[src/rtl/multicycle_control_unit.sv]
// Multicycle MIPS control unit: FETCH/DECODE/EXEC/MEM/WB sequencer with its own
// instruction register, memory-wait timeouts, illegal-opcode trap and sticky halt/error.
module multicycle_control_unit #(
  parameter int WAIT_W   = 8,
  parameter int MAX_WAIT = 200,
  parameter int PCSRC_W  = 3
) (
  input  logic               CLK,
  input  logic               nRST,
  input  logic [31:0]        imemload,
  input  logic               ihit,
  input  logic               dhit,
  input  logic               alu_zf,
  output logic               iREN,
  output logic               dREN,
  output logic               dWEN,
  output logic               pc_en,
  output logic               ir_en,
  output logic               RegWr,
  output logic               MemToReg,
  output logic               RegDst,
  output logic               ALUSrc,
  output logic               ALUSrc2,
  output logic               ExtOp,
  output logic [3:0]         ALUctr,
  output logic [PCSRC_W-1:0] PCSrc,
  output logic [5:0]         opcode,
  output logic [5:0]         funct,
  output logic [4:0]         rs,
  output logic [4:0]         rt,
  output logic [4:0]         rd,
  output logic [4:0]         shamt,
  output logic [15:0]        immediate,
  output logic [25:0]        immediate26,
  output logic               halt,
  output logic               err,
  output logic [2:0]         state
);

  localparam logic [3:0] ALU_SLL = 4'd0, ALU_SRL = 4'd1, ALU_ADD = 4'd2, ALU_SUB = 4'd3,
                         ALU_AND = 4'd4, ALU_OR  = 4'd5, ALU_XOR = 4'd6, ALU_NOR = 4'd7,
                         ALU_SLT = 4'd8, ALU_SLTU = 4'd9, ALU_LUI = 4'd10;

  localparam logic [PCSRC_W-1:0] PC_SEQ = PCSRC_W'(0), PC_BR = PCSRC_W'(1),
                                 PC_JMP = PCSRC_W'(2), PC_REG = PCSRC_W'(3);

  localparam logic [WAIT_W-1:0] WAIT_LAST = WAIT_W'(MAX_WAIT - 1);

  typedef enum logic [2:0] {
    S_IDLE = 3'd0, S_FETCH = 3'd1, S_DECODE = 3'd2, S_EXEC = 3'd3,
    S_MEM  = 3'd4, S_WB    = 3'd5, S_HALT   = 3'd6, S_ERR  = 3'd7
  } state_t;

  typedef enum logic [3:0] {
    C_ALU, C_LW, C_SW, C_BEQ, C_BNE, C_J, C_JAL, C_JR, C_HALT, C_ILL
  } iclass_t;

  state_t            state_q, state_d;
  logic [31:0]       ir_q, ir_d;
  logic [WAIT_W-1:0] wait_q, wait_d;

  iclass_t    dec_cls;
  logic       dec_ext, dec_alu_src, dec_alu_src2, dec_reg_dst;
  logic [3:0] dec_alu_op;

  assign opcode      = ir_q[31:26];
  assign rs          = ir_q[25:21];
  assign rt          = ir_q[20:16];
  assign rd          = ir_q[15:11];
  assign shamt       = ir_q[10:6];
  assign funct       = ir_q[5:0];
  assign immediate   = ir_q[15:0];
  assign immediate26 = ir_q[25:0];
  assign state       = state_q;

  // NOTE: IR is reset (not left as plain storage) because its fields are outputs that must read 0 in IDLE.
  // NOTE: sequential state uses <= so every register samples pre-edge values regardless of statement order.
  always_ff @(posedge CLK or negedge nRST) begin
    if (!nRST) begin
      state_q <= S_IDLE;
      ir_q    <= '0;
      wait_q  <= '0;
    end else begin
      state_q <= state_d;
      ir_q    <= ir_d;
      wait_q  <= wait_d;
    end
  end

  // NOTE: every always_comb output gets a default first so no path can infer a latch.
  always_comb begin
    dec_cls      = C_ILL;
    dec_ext      = 1'b0;
    dec_alu_src  = 1'b0;
    dec_alu_src2 = 1'b0;
    dec_reg_dst  = 1'b0;
    dec_alu_op   = ALU_ADD;
    case (opcode)
      6'h00: begin
        dec_cls     = C_ALU;
        dec_reg_dst = 1'b1;
        case (funct)
          6'h21: dec_alu_op = ALU_ADD;
          6'h23: dec_alu_op = ALU_SUB;
          6'h24: dec_alu_op = ALU_AND;
          6'h25: dec_alu_op = ALU_OR;
          6'h26: dec_alu_op = ALU_XOR;
          6'h27: dec_alu_op = ALU_NOR;
          6'h2A: dec_alu_op = ALU_SLT;
          6'h2B: dec_alu_op = ALU_SLTU;
          6'h00: begin dec_alu_op = ALU_SLL; dec_alu_src2 = 1'b1; end
          6'h02: begin dec_alu_op = ALU_SRL; dec_alu_src2 = 1'b1; end
          6'h08: dec_cls = C_JR;
          default: dec_cls = C_ILL;
        endcase
      end
      6'h02: dec_cls = C_J;
      6'h03: dec_cls = C_JAL;
      6'h04: begin dec_cls = C_BEQ; dec_ext = 1'b1; dec_alu_op = ALU_SUB; end
      6'h05: begin dec_cls = C_BNE; dec_ext = 1'b1; dec_alu_op = ALU_SUB; end
      6'h09: begin dec_cls = C_ALU; dec_ext = 1'b1; dec_alu_src = 1'b1; dec_alu_op = ALU_ADD;  end
      6'h0A: begin dec_cls = C_ALU; dec_ext = 1'b1; dec_alu_src = 1'b1; dec_alu_op = ALU_SLT;  end
      6'h0B: begin dec_cls = C_ALU; dec_ext = 1'b1; dec_alu_src = 1'b1; dec_alu_op = ALU_SLTU; end
      6'h0C: begin dec_cls = C_ALU; dec_alu_src = 1'b1; dec_alu_op = ALU_AND; end
      6'h0D: begin dec_cls = C_ALU; dec_alu_src = 1'b1; dec_alu_op = ALU_OR;  end
      6'h0E: begin dec_cls = C_ALU; dec_alu_src = 1'b1; dec_alu_op = ALU_XOR; end
      6'h0F: begin dec_cls = C_ALU; dec_alu_src = 1'b1; dec_alu_op = ALU_LUI; end
      6'h23: begin dec_cls = C_LW;  dec_ext = 1'b1; dec_alu_src = 1'b1; end
      6'h2B: begin dec_cls = C_SW;  dec_ext = 1'b1; dec_alu_src = 1'b1; end
      6'h3F: dec_cls = C_HALT;
      default: dec_cls = C_ILL;
    endcase
  end

  always_comb begin
    state_d  = state_q;
    ir_d     = ir_q;
    iREN     = 1'b0;
    dREN     = 1'b0;
    dWEN     = 1'b0;
    pc_en    = 1'b0;
    ir_en    = 1'b0;
    RegWr    = 1'b0;
    MemToReg = 1'b0;
    RegDst   = 1'b0;
    ALUSrc   = 1'b0;
    ALUSrc2  = 1'b0;
    ExtOp    = 1'b0;
    ALUctr   = 4'd0;
    PCSrc    = PC_SEQ;
    halt     = 1'b0;
    err      = 1'b0;

    // Datapath selects stay stable for the whole life of the decoded instruction.
    if (state_q inside {S_DECODE, S_EXEC, S_MEM, S_WB}) begin
      ExtOp   = dec_ext;
      ALUSrc  = dec_alu_src;
      ALUSrc2 = dec_alu_src2;
      RegDst  = dec_reg_dst;
      ALUctr  = dec_alu_op;
    end

    case (state_q)
      S_IDLE: state_d = S_FETCH;
      S_FETCH: begin
        iREN = 1'b1;
        if (ihit) begin
          ir_en   = 1'b1;
          ir_d    = imemload;
          state_d = S_DECODE;
        end else if (wait_q == WAIT_LAST) begin
          state_d = S_ERR;
        end
      end
      S_DECODE: begin
        if (dec_cls == C_HALT)     state_d = S_HALT;
        else if (dec_cls == C_ILL) state_d = S_ERR;
        else                       state_d = S_EXEC;
      end
      S_EXEC: begin
        case (dec_cls)
          C_BEQ: begin PCSrc = alu_zf  ? PC_BR : PC_SEQ; pc_en = 1'b1; state_d = S_FETCH; end
          C_BNE: begin PCSrc = !alu_zf ? PC_BR : PC_SEQ; pc_en = 1'b1; state_d = S_FETCH; end
          C_J:   begin PCSrc = PC_JMP; pc_en = 1'b1; state_d = S_FETCH; end
          C_JR:  begin PCSrc = PC_REG; pc_en = 1'b1; state_d = S_FETCH; end
          C_JAL: begin PCSrc = PC_JMP; state_d = S_WB; end
          C_LW, C_SW: state_d = S_MEM;
          default: state_d = S_WB;
        endcase
      end
      S_MEM: begin
        dREN = (dec_cls == C_LW);
        dWEN = (dec_cls == C_SW);
        if (dhit) begin
          if (dec_cls == C_LW) begin
            state_d = S_WB;
          end else begin
            pc_en   = 1'b1;
            state_d = S_FETCH;
          end
        end else if (wait_q == WAIT_LAST) begin
          state_d = S_ERR;
        end
      end
      S_WB: begin
        RegWr    = 1'b1;
        MemToReg = (dec_cls == C_LW);
        pc_en    = 1'b1;
        PCSrc    = (dec_cls == C_JAL) ? PC_JMP : PC_SEQ;
        state_d  = S_FETCH;
      end
      S_HALT: halt = 1'b1;
      S_ERR:  err  = 1'b1;
      default: state_d = S_IDLE;
    endcase

    // Wait counter saturates and restarts on every state change.
    if (state_d != state_q)
      wait_d = '0;
    else if ((state_q == S_FETCH || state_q == S_MEM) && wait_q != '1)
      wait_d = wait_q + 1'b1;
    else
      wait_d = wait_q;
  end

endmodule
[config.mk]
export PLATFORM = asap7
export DESIGN_NAME = multicycle_control_unit
export DESIGN_NICKNAME = d
export VERILOG_FILES = /design/src/rtl/multicycle_control_unit.sv
export SDC_FILE = /design/constraint.sdc
export NUM_CORES = 1
export LEC_CHECK = 0
export ABC_AREA = 1
export BUFFER_PORTS_ARGS = -buffer_cell BUFx2_ASAP7_75t_R
export CAP_MARGIN = 20
export CELL_PAD_IN_SITES_DETAIL_PLACEMENT = 1
export CELL_PAD_IN_SITES_GLOBAL_PLACEMENT = 1
export CORE_MARGIN = 1.5
export CORE_UTILIZATION = 39
export CORNER = TC
export CTS_BUF_LIST = BUFx8_ASAP7_75t_R
export DETAILED_ROUTE_END_ITERATION = 12
export GPL_TIMING_DRIVEN = 0
export HOLD_SLACK_MARGIN = 8.0
export PLACE_DENSITY = 0.84
export REMOVE_ABC_BUFFERS = 1
export SYNTH_ARGS = -nofsm -noshare
export SYNTH_HDL_FRONTEND = slang
export SYNTH_SLANG_ARGS = --single-unit
[constraint.sdc]
# times in ps, capacitances in fF
create_clock -name CLK -period 386 [get_ports CLK]
set_clock_uncertainty 15 [all_clocks]
set_input_delay 19.3 -clock CLK [delete_from_list [all_inputs] [get_ports CLK]]
set_output_delay 19.3 -clock CLK [all_outputs]
set_load 1 [all_outputs]
After elaboration in Yosys (flattened, before gate mapping)
Index checks and enable logic that the tools add are counted.

storage, ports and cells
  bits in registers = 43
  input port bits = 37
  output and inout port bits = 97
  word-level logic and storage cells = 107

operators by class
  add/subtract/negate cells = 1
  equality and inequality tests = 43
  muxes and demuxes = 42
  reduce and logical (&&, ||, !) cells = 18

operators with widths
  operator                                                          number
  4-bit one-hot mux with 9 select lines                             2
  6-bit == test (second input constant)                             11
  6-bit by 4-bit == test with 1-bit output (second input constant)  8
  4-bit one-hot mux with 8 select lines                             1
  1-bit 2-to-1 mux                                                  23
  6-bit by 2-bit == test with 1-bit output (second input constant)  3
  3-bit 2-to-1 mux                                                  6
  4-bit by 3-bit == test with 1-bit output (second input constant)  4
  8-bit 2-to-1 mux                                                  2
  3-bit one-hot mux with 5 select lines                             1
  7-bit OR reduction                                                2
  3-bit == test (second input constant)                             4
  6-bit by 3-bit == test with 1-bit output (second input constant)  2
  6-bit logical NOT                                                 2
  10-bit OR reduction                                               1
  2-bit OR reduction                                                5
  9-bit OR reduction                                                1
  8-bit by 1-bit adder with 8-bit output (second input constant)    1
  4-bit by 2-bit == test with 1-bit output (second input constant)  2
  4-bit == test (second input constant)                             2
  8-bit == test (second input constant)                             1
  8-bit inequality test (second input constant)                     1
  2-bit one-hot mux with 4 select lines                             1
  4-bit one-hot mux with 2 select lines                             1
  16 further kinds                                                  17

Logic depth before layout (Yosys ltp)
Gate-level depths: netlist of the first run.

  depth in word-level cells = 10
  gate-level depth with buffers = 11
  mapped depth without buffers = 9

Worst setup path after synthesis of the first run
Ideal clock, no wire load.

  path kind = register to register
  start = reg ir_q[27]
  end = reg wait_q[0]
  library setup time = 26.1 ps
  data arrival time = 262.6 ps
  required time = 344.9 ps
  slack = 82.3 ps
  stages on the path, launching flop included = 11
  buffers on the path = 1
  cells stage by stage = DFFASRHQNx1 -> NAND2x1 -> INVx1 -> AND3x1 -> NOR2x1 -> NAND2x1 -> NOR2x1 -> OAI21x1 -> AOI21x1 -> BUFx6f -> NOR3x1

on the way
  longest elaborated chain between the ends = 9
  elaborated cells on any way between the ends = 36

RTL lines
  what                                                                    line  text
  from (decl)                                                             59    logic [31:0] ir_q, ir_d;
  from (signal assigned)                                                  85    ir_q <= ir_d;
  6-bit by 4-bit == test with 1-bit output                                98    case (opcode)
  7-bit OR reduction (no line)                                            --
  4-bit one-hot mux with 9 select lines (*)                               98
  4-bit by 3-bit == test with 1-bit output, or another cell as far along  181   case (dec_cls)
  4-bit OR reduction (no line), or another cell as far along              --
  3-bit one-hot mux with 2 select lines, or another cell as far along     181
  3-bit one-hot mux with 5 select lines (*)                               163   case (state_q)
  3-bit inequality test (*)                                               218   if (state_d != state_q)
  8-bit 2-to-1 mux / 2-bit nonzero test (equally long branches)           --
  to (signal assigned)                                                    86    wait_q <= wait_d;
  to (decl)                                                               60    logic [WAIT_W-1:0] wait_q, wait_d;

Mark *: on every way between the ends. The rest lies on a longest branch, timed or not.
A chain may end at the register's enable or synchronous reset.

Final worst setup path of the first run
  start = reg state_q[0], in the netlist state[0]
  end = out ir_en

on the way
  longest elaborated chain between the ends = 2

RTL lines
  what                                      line  text
  from (decl)                               58    state_t state_q, state_d;
  from (signal assigned)                    84    state_q <= state_d;
  3-bit by 1-bit == test with 1-bit output  163
  1-bit 2-to-1 mux                          163
  to (decl)                                 18    output logic ir_en,

Every way passes these cells.

==> reports/qor.txt, run 1 <==
Synth Flop Type = DFFASRHQNx1
Final Power = 1010 uW
Final Max Tran Viols = 0
Core box area = 113 um2
Worst slew pin tran = 194 ps
Max Root-Sink Buffers = 2
CTS sink count = 43
WL M4 = 127 um
Status = finished clean
RR Startpoint = ir_q[28]
Die H = 13.8 um
Via count = 3810
Reg2reg end = wait_q[1]
M2 wire length = 417 um
Fin crit share = 0.967
Mapped Area = 45.5 um2
Hold Crit Class = in2async
CP max FO = 65
R2R Setup Slk = 31 ps
Total global-route track usage = 0.0787
DR WL M3 = 629 um
PD cells = 16500 nW/um2
Most frequent cells in the layout = BUFx2 (203), NOR2x1 (55), INVx1 (49), AO21x1 (44)
CTS Buf Count = 5
Psw = 467 uW
H-tree levels = 2
Final hold vios = 0
First-pass GRT wire length = 1970 um
Final nets = 610
Total leakage power = 0.0445 uW
Syn Inst Count = 375
Sequential Power Share = 0.270
Crit path launch type = flip-flop
Worst Path Arrival = 339 ps
Clk Latency, worst-skew pair = 49 ps
Peak VDD IR = 5.84 mV
Grt ovf = 0
Final std cells w/o fill = 651
Clock network power share = 0.092
Syn Area/Cell = 0.121 um2
Async set-reset flop share out of synthesis = 1.00
Yosys reg bits = 43
Die W = 13.8 um
Routed wire per std cell = 1.91 um
Number of global-route vias before repair = 3836
Starting Density = 0.402
Crit path kind = reg2out
Setup violations, final = 0
FMAX = 2680 MHz
DP Cell Count = 569
Minimum clock period = 373 ps
Antenna-violating nets left = 0
I/O pin count = 134
WP data required = 352 ps
Comb power frac = 0.637
Drt total wl = 1250 um
Clock slew at reported path FFs = 17 ps
Internal power = 540 uW
Commonest non-fill, non-tap cell in the layout = BUFx2
Worst slew margin = 0.393
Post-route DRC = 0
Total negative slack = 0 ps
# fillers = 928
CTS tree = built
Count of cell types in the netlist = 35
Root Buffer Master = BUFx8
Initial DRC Count = 82
Placer Congestion = 0.529
Net Sw Frac = 0.464
First drt pass iteration count = 4
Synthesis Warnings = 1
Post-synthesis sequential area ratio = 0.358
Reg2reg path depth = 8
Die footprint = 190 um2
Post-DP HPWL = 900 um
Fraction of layout cells with a size suffix above 1 = 0.459
PortBufs = 132
Layout area overhead = 34.6%
Inserted Diodes = 0
CP endpoint kind = output port
Largest net degree at the start of global routing = 66
Max-Cap Viols = 0
RSZ-0062 raised after global routing = false
Site row count = 39
DR vias/cell = 5.85
metrics by stage:
step | hold slack [ps] | instance area [um2] | utilization | setup slack [ps]
after floorplan | -16.9 | 42.7 | - | 41.6
after global placement | 28.9 | 54.6 | 0.483 | 9.69
after detailed placement | 29.1 | 54.6 | 0.483 | 4.39
after CTS | 8.08 | 61.0 | 0.539 | 11.1
after global routing | 8.50 | 61.2 | 0.541 | 5.07
final | 4.57 | 61.2 | 0.541 | 12.6
synth_stat cells, types with 2 or more instances:
library cell  count  area, um2
AOI21x1           5      0.583
INVx4             2      0.175
OA21x2            6      0.612
OAI21x1           8      0.933
BUFx6f            5      0.729
NOR2x2            3      0.437
NOR2x1           55       4.81
BUFx3             2      0.175
AND3x1           12       1.05
NOR3x1            9       1.44
XOR2x2            4      0.642
OR3x1             2      0.175
OA211x2           2      0.233
NAND2x2           4      0.583
NAND2x1          25       2.19
INVx2             5      0.292
NAND3x1           9       1.44
INVx1            49       2.14
DFFASRHQNx1      43       16.3
AO21x1           44       3.85
BUFx2            51       3.72
AND2x2           17       1.49
critical path: stages (launching register included):
cell and delay (ps):
DFFASRHQNx1 96, INVx6 25, NAND2x1 15, INVx1 16, AND2x4 67, BUFx2 45
state kept, by name, summed over array words and instances, names as in the netlist:
register / flops
ir_q: 32
wait_q: 8
state: 3
how the worst max path moves through the flow:
stage,endpoint,slack [ps],cells after the start,startpoint
floorplan,wait_q[0],42,8,ir_q[26]
global placement,wait_q[1],10,8,ir_q[26]
detailed placement,wait_q[1],4,8,ir_q[26]
CTS,PCSrc[0],11,8,ir_q[27]
global route,ir_en,5,5,state[0]
finish,ir_en,13,5,state[0]
layer usage:
layer	vias to the layer above	track usage	part of all wire
M3	242	0.171	0.51
M1	1471	-	-
M7	-	0	0
M4	73	0.0359	0.10
M5	0	0.0300	0.056
M2	2024	0.146	0.33
M6	0	0	0
power groups by stage:
stage | Sequential, uW | Combinational [uW] | Clock (uW)
after floorplan | 271 | 406 | 0
after global placement | 279 | 595 | 0
after detailed placement | 281 | 605 | 0
after CTS | 274 | 633 | 94.5
after global routing | 277 | 678 | 98.0
final | 272 | 642 | 93.0
logic make-up after synthesis:
family                    after synthesis  share of synthesized area
AOI/OAI and AO/OA                      70                      0.152
buffers and inverters                 116                      0.165
and+or+nand+nor                       139                      0.306
xor gates and xnor gates                5                     0.0176
DFF                                    43                      0.358
other                                   2                    0.00192
layout make-up:
class	instances	area [um2]	share of cell area
multi-input combinational	214	21.7	0.354
clock buffer	5	0.875	0.0143
tap	78	2.27	0.0372
clock inverter	2	0.160	0.00262
inverter	58	2.87	0.0469
sequential	43	16.3	0.266
tie	44	1.92	0.0314
timing repair buffer	207	15.1	0.247
repair_timing:
item                                    4_1_cts  5_1_grt
setup buffers                                 1        3
hold endpoints to repair                     76        0
endpoints found under the setup margin        3        1
hold buffers                                 71        0
resized for setup                             1        0
Power figures use the tool's default switching activity.
==> inputs of run 2 (changes only) <==
CELL_PAD_IN_SITES_GLOBAL_PLACEMENT = 2   (was 1)
CORE_UTILIZATION = 31   (was 39)
PLACE_DENSITY = 0.83   (was 0.84)
==> run 2 against run 1 <==
  * Clock-buffer cell count rose by 1
  * Die area rose by 20%
  * Routed wire length fell by 2.4%
  * Sequential cell count did not move
  * Highest routed layer unchanged
  * Global-route usage fell by 1.4 points
  * Combinational power fell by 2%
  * Utilization fell by 11 points
  * Critical path depth did not move
  * Sequential power barely moved
==> reports/qor.txt, run 2 (synthesis results as in run 1) <==
DR vias/cell = 5.65
M2 wire length = 431 um
Via count = 3723
Drt total wl = 1220 um
CTS tree = built
First-pass GRT wire length = 1890 um
I/O pin count = 134
Max-Cap Viols = 0
Reg2reg path depth = 8
Worst slew pin tran = 212 ps
WP data required = 352 ps
Hold Crit Class = in2async
CP endpoint kind = output port
R2R Setup Slk = 23 ps
Placer Congestion = 0.533
Max FFs per register = 32
RSZ-0062 raised after global routing = false
Area occupied by multi-input gates = 21.7 um2
Fraction of layout cells with a size suffix above 1 = 0.457
Commonest non-fill, non-tap cell in the layout = BUFx2
Core box area = 144 um2
# fillers = 1024
Site row count = 44
Antenna-violating nets left = 0
CP max FO = 65
Die footprint = 228 um2
Critical Path Max Stage Delay = 95 ps
Peak VDD IR = 3.25 mV
Crit path kind = reg2out
Critical path buffer and inverter count = 3
Net Sw Frac = 0.459
Sequential cell area = 16.3 um2
Initial DRC Count = 50
Largest net degree at the start of global routing = 66
Most frequent cells in the layout = BUFx2 (203), NOR2x1 (55), INVx1 (49), AO21x1 (44)
First drt pass iteration count = 2
Post-DP HPWL = 909 um
DR WL M3 = 597 um
Total leakage power = 0.0443 uW
Top layer reached by signal wires = M5
CP top delay family = flip-flops
Reg2reg end = wait_q[5]
Psw = 460 uW
Die W = 15.1 um
Total negative slack = 0 ps
Total global-route track usage = 0.0645
PortBufs = 132
CTS sink count = 43
Status = finished clean
Worst slew margin = 0.337
Crit path launch type = flip-flop
RR Startpoint = ir_q[27]
Root Buffer Master = BUFx8
PD cells = 16300 nW/um2
H-tree levels = 2
Design Area, Final = 61.4 um2
Final Power = 1000 uW
Number of global-route vias before repair = 3837
Top reg by flops = ir_q
Final std cells w/o fill = 659
Comb power frac = 0.626
FMAX = 2590 MHz
Placed instance area = 54.9 um2
Max Root-Sink Buffers = 2
Slowest CP cell = DFFASRHQNx1
Starting Density = 0.317
Fin crit share = 1.00
Critical Path, Cell by Cell = INVx6 -> NAND2x1 -> INVx1 -> AND2x4 -> BUFx2
Clock slew at reported path FFs = 17 ps
CTS Buf Count = 5
Clk Latency, worst-skew pair = 48 ps
Final Max Tran Viols = 0
Minimum clock period = 386 ps
Internal power = 543 uW
Worst Path Arrival = 352 ps
DP Cell Count = 579
Layout area overhead = 35.0%
WL M4 = 109 um
Clock network power share = 0.100
Post-route DRC = 0
Final nets = 607
Final hold vios = 0
Routed wire per std cell = 1.84 um
Inserted Diodes = 0
Sequential Power Share = 0.273
Die H = 15.1 um
Grt ovf = 0
Setup violations, final = 0
==> run 2: changes by cell type in the layout (fill, tap and decap cells not counted), sizes merged <==
cell / delta
BUF: -2
==> run 2: worst register-to-register path, stage delays in order (launching register included) <==
cell,delay [ps]
DFFASRHQNx1,89
NAND2x1,46
NOR3x1,31
INVx2,18
NOR2x1,19
AOI211x1,28
AOI21x1,19
AOI21x1,60
NOR3x1,30
==> run 2: what timing repair did <==
| action | CTS | global route |
|---|---|---|
| gates resized for setup | 1 | 0 |
| hold endpoints to repair | 75 | 1 |
| setup buffers | 1 | 0 |
| hold buffers | 70 | 1 |
| endpoints found under the setup margin | 2 | 0 |
==> run 2: per-stage QoR <==
stage / utilization / setup slack, ps / hold slack [ps]
6_report: 0.427 / 0.0320 / 4.29
5_1_grt: 0.427 / 0.354 / 8.46
3_5_place_dp: 0.382 / 3.47 / 29.2
3_3_place_gp: 0.382 / 9.33 / 28.9
2_1_floorplan: - / 41.6 / -16.9
4_1_cts: 0.427 / 13.2 / 8.07
==> run 2: how the worst max path moves through the flow <==
| stage | from | to | slack [ps] | cells after the start |
|---|---|---|---|---|
| after global placement | ir_q[26] | wait_q[5] | 9 | 8 |
| after global routing | ir_q[27] | PCSrc[0] | 0.4 | 8 |
| final | state[0] | ir_en | 0.03 | 5 |
| after floorplan | ir_q[26] | wait_q[0] | 42 | 8 |
| after CTS | ir_q[27] | PCSrc[0] | 13 | 8 |
| after detailed placement | ir_q[26] | wait_q[0] | 3 | 8 |
==> run 2: power groups by stage <==
stage,combinational [uW],sequential [uW],clock (uW)
2_1_floorplan,406,271,0
4_1_cts,634,274,103
3_5_place_dp,606,281,0
5_1_grt,668,280,106
3_3_place_gp,599,279,0
6_report,628,274,101
==> run 2: per-layer routing <==
layer	vias up	global-route usage
M1	1466	-
M2	1979	0.120
M3	200	0.137
M4	78	0.0321
M5	0	0.0234
M6	0	0
M7	-	0
==> run 2: area by class of cell <==
cell class	count	area share
clock buffer	6	0.0171
clock inverter	2	0.00214
inverter	58	0.0468
multi-input combinational	214	0.353
sequential	43	0.265
tap	88	0.0418
tie	44	0.0313
timing repair buffer	204	0.242
==> inputs of run 3 (changes only) <==
ABC_AREA = 0   (was 1)
CORE_UTILIZATION = 30   (was 31)
PLACE_DENSITY = 0.82   (was 0.83)
SLEW_MARGIN = 30   (was unset)
==> run 3 against run 2 <==
  * Critical path depth rose by 1
  * Largest power group unchanged
  * Setup slack improved by 14 ps
  * Cell area fell by 4.1%
  * Global-route usage rose by 0.19 points
  * Total power fell by 5.5%
  * Critical path type is now reg2reg
  * First-iteration DRC count rose by 14%
  * Hold slack improved by 2.1 ps
  * Clock-buffer cell count fell by 1
==> reports/qor.txt, run 3 <==
Most numerous cell in the Yosys netlist = BUFx2
Minimum clock period = 372 ps
Fraction of layout cells with a size suffix above 1 = 0.554
Cell taking the most area after synthesis = DFFASRHQNx1
Clock slew at reported path FFs = 17 ps
Peak VDD IR = 4.42 mV
Setup violations, final = 0
Synthesis Warnings = 1
Die H = 14.9 um
First-pass GRT wire length = 1960 um
Syn Inst Count = 345
Placer Congestion = 0.530
Synth Flop Type = DFFASRHQNx1
Inserted Diodes = 0
PortBufs = 132
Reg2reg path depth = 6
Via count = 3801
Max Root-Sink Buffers = 2
CP max FO = 13
Area occupied by multi-input gates = 19.6 um2
Post-synth top cells = BUFx2 (54), DFFASRHQNx1 (43), AND2x2 (42)
CP top delay family = simple AND/OR/NAND/NOR gates
Die footprint = 222 um2
Design Area, Final = 58.9 um2
Fin crit share = 0.965
Final Power = 949 uW
Grt ovf = 0
WP data required = 401 ps
Sequential cell area = 16.3 um2
Max-Cap Viols = 0
Final hold vios = 0
CTS Buf Count = 5
Total global-route track usage = 0.0664
Largest net degree at the start of global routing = 44
Root Buffer Master = BUFx8
H-tree levels = 2
Routed wire per std cell = 1.95 um
Post-route setup slack = 13.6 ps
Crit path launch type = flip-flop
# fillers = 966
Reg2reg end = wait_q[3]
Critical path buffer and inverter count = 0
DR WL M3 = 604 um
Post-route DRC = 0
Final Max Tran Viols = 0
Die W = 14.9 um
Number of global-route vias before repair = 3829
Core box area = 138 um2
M2 wire length = 435 um
Post-DP HPWL = 897 um
DR vias/cell = 6.02
PD cells = 16100 nW/um2
Async set-reset flop share out of synthesis = 1.00
Hold Crit Class = in2async
CP endpoint kind = flip-flop
Final std cells w/o fill = 631
Worst Path Arrival = 388 ps
FMAX = 2690 MHz
Antenna-violating nets left = 0
Worst slew pin tran = 191 ps
Layout area overhead = 38.8%
Syn Area/Cell = 0.123 um2
Final nets = 581
Site row count = 43
Critical Path Max Stage Delay = 103 ps
Initial DRC Count = 57
Yosys reg bits = 43
Post-synthesis sequential area ratio = 0.384
CTS tree = built
CP Depth = 6
DP Cell Count = 547
Slowest CP cell = DFFASRHQNx1
Count of cell types in the netlist = 37
Worst Setup SP = ir_q[27]
Worst Setup EP = wait_q[3]
Status = finished clean
RSZ-0062 raised after global routing = false
Synth top area cells = DFFASRHQNx1 (38%), BUFx2 (9.3%), AND2x2 (8.7%), AO21x1 (8.2%), INVx1 (3.8%)
Drt total wl = 1230 um
Max FFs per register = 32
WL M4 = 119 um
Total negative slack = 0 ps
Crit path kind = reg2reg
Total leakage power = 0.0446 uW
Worst slew margin = 0.404
Dpl ws = -26.5 ps
Top reg by flops = ir_q
Post-synth top area share = 0.384
Critical Path, Cell by Cell = OR3x1 -> OR5x1 -> NAND3x1 -> AND4x1 -> OA21x2 -> AND3x2
First drt pass iteration count = 2
Placed instance area = 52.2 um2
I/O pin count = 134
Commonest non-fill, non-tap cell in the layout = BUFx2
RR Startpoint = ir_q[27]
Most frequent cells in the layout = BUFx2 (202), DFFASRHQNx1 (43), TIEHIx1 (43), AND2x2 (42), AO21x1 (40)
Mapped Area = 42.4 um2
CTS sink count = 43
R2R Setup Slk = 14 ps
Clk Latency, worst-skew pair = 49 ps
Starting Density = 0.308
## run 3: power by group
part / total (uW) / internal, uW / switching, uW
sequential: 257 / 198 / 58.2
clock: 92.6 / 46.6 / 46.0
combinational: 599 / 313 / 286
total: 949 / 558 / 390
## run 3: final cells by class
cell class	count	area share
flip-flops and latches	43	0.277
tie cells	44	0.0327
well taps	86	0.0426
inverters	42	0.0332
clock inverters	3	0.00322
repair buffers	210	0.264
clock buffers	5	0.0149
multi-input cells	198	0.333
## run 3: kinds of logic after synthesis
group | Yosys count | synth area share
AND/OR/NAND/NOR | 110 | 0.238
buffers and inverters | 102 | 0.152
flip-flops | 43 | 0.384
XOR/XNOR | 5 | 0.0189
other | 2 | 0.00206
AO/OA/AOI/OAI | 83 | 0.204
## run 3: timing repair
item	4_1_cts	5_1_grt
hold endpoints to repair	76	1
setup buffers	3	3
hold buffers	69	1
resized for setup	2	0
setup endpoints to repair	31	2
## run 3: routing by layer
metal / global-route usage / share of wire / vias to the layer above
M2: 0.126 / 0.35 / 2027
M4: 0.0346 / 0.097 / 76
M7: 0 / 0 / -
M6: 0 / 0 / 0
M1: - / - / 1462
M3: 0.138 / 0.49 / 236
M5: 0.0249 / 0.056 / 0
## run 3: worst min-delay path by stage
stage                            start        end  slack [ps]  cells after the start
after detailed placement  imemload[10]   ir_q[10]          29                      2
after global routing      imemload[17]   ir_q[17]           9                      4
after global placement    imemload[14]   ir_q[14]          29                      2
final                             nRST   ir_q[16]           6                      2
after CTS                         nRST  wait_q[6]           8                      2
after floorplan                   nRST    ir_q[0]         -17                      0
## run 3: stage by stage
step | hold WS (ps) | utilization
2_1_floorplan | -16.9 | -
3_3_place_gp | 28.9 | 0.376
3_5_place_dp | 29.1 | 0.378
6_report | 6.39 | 0.427
4_1_cts | 8.39 | 0.424
5_1_grt | 8.50 | 0.427
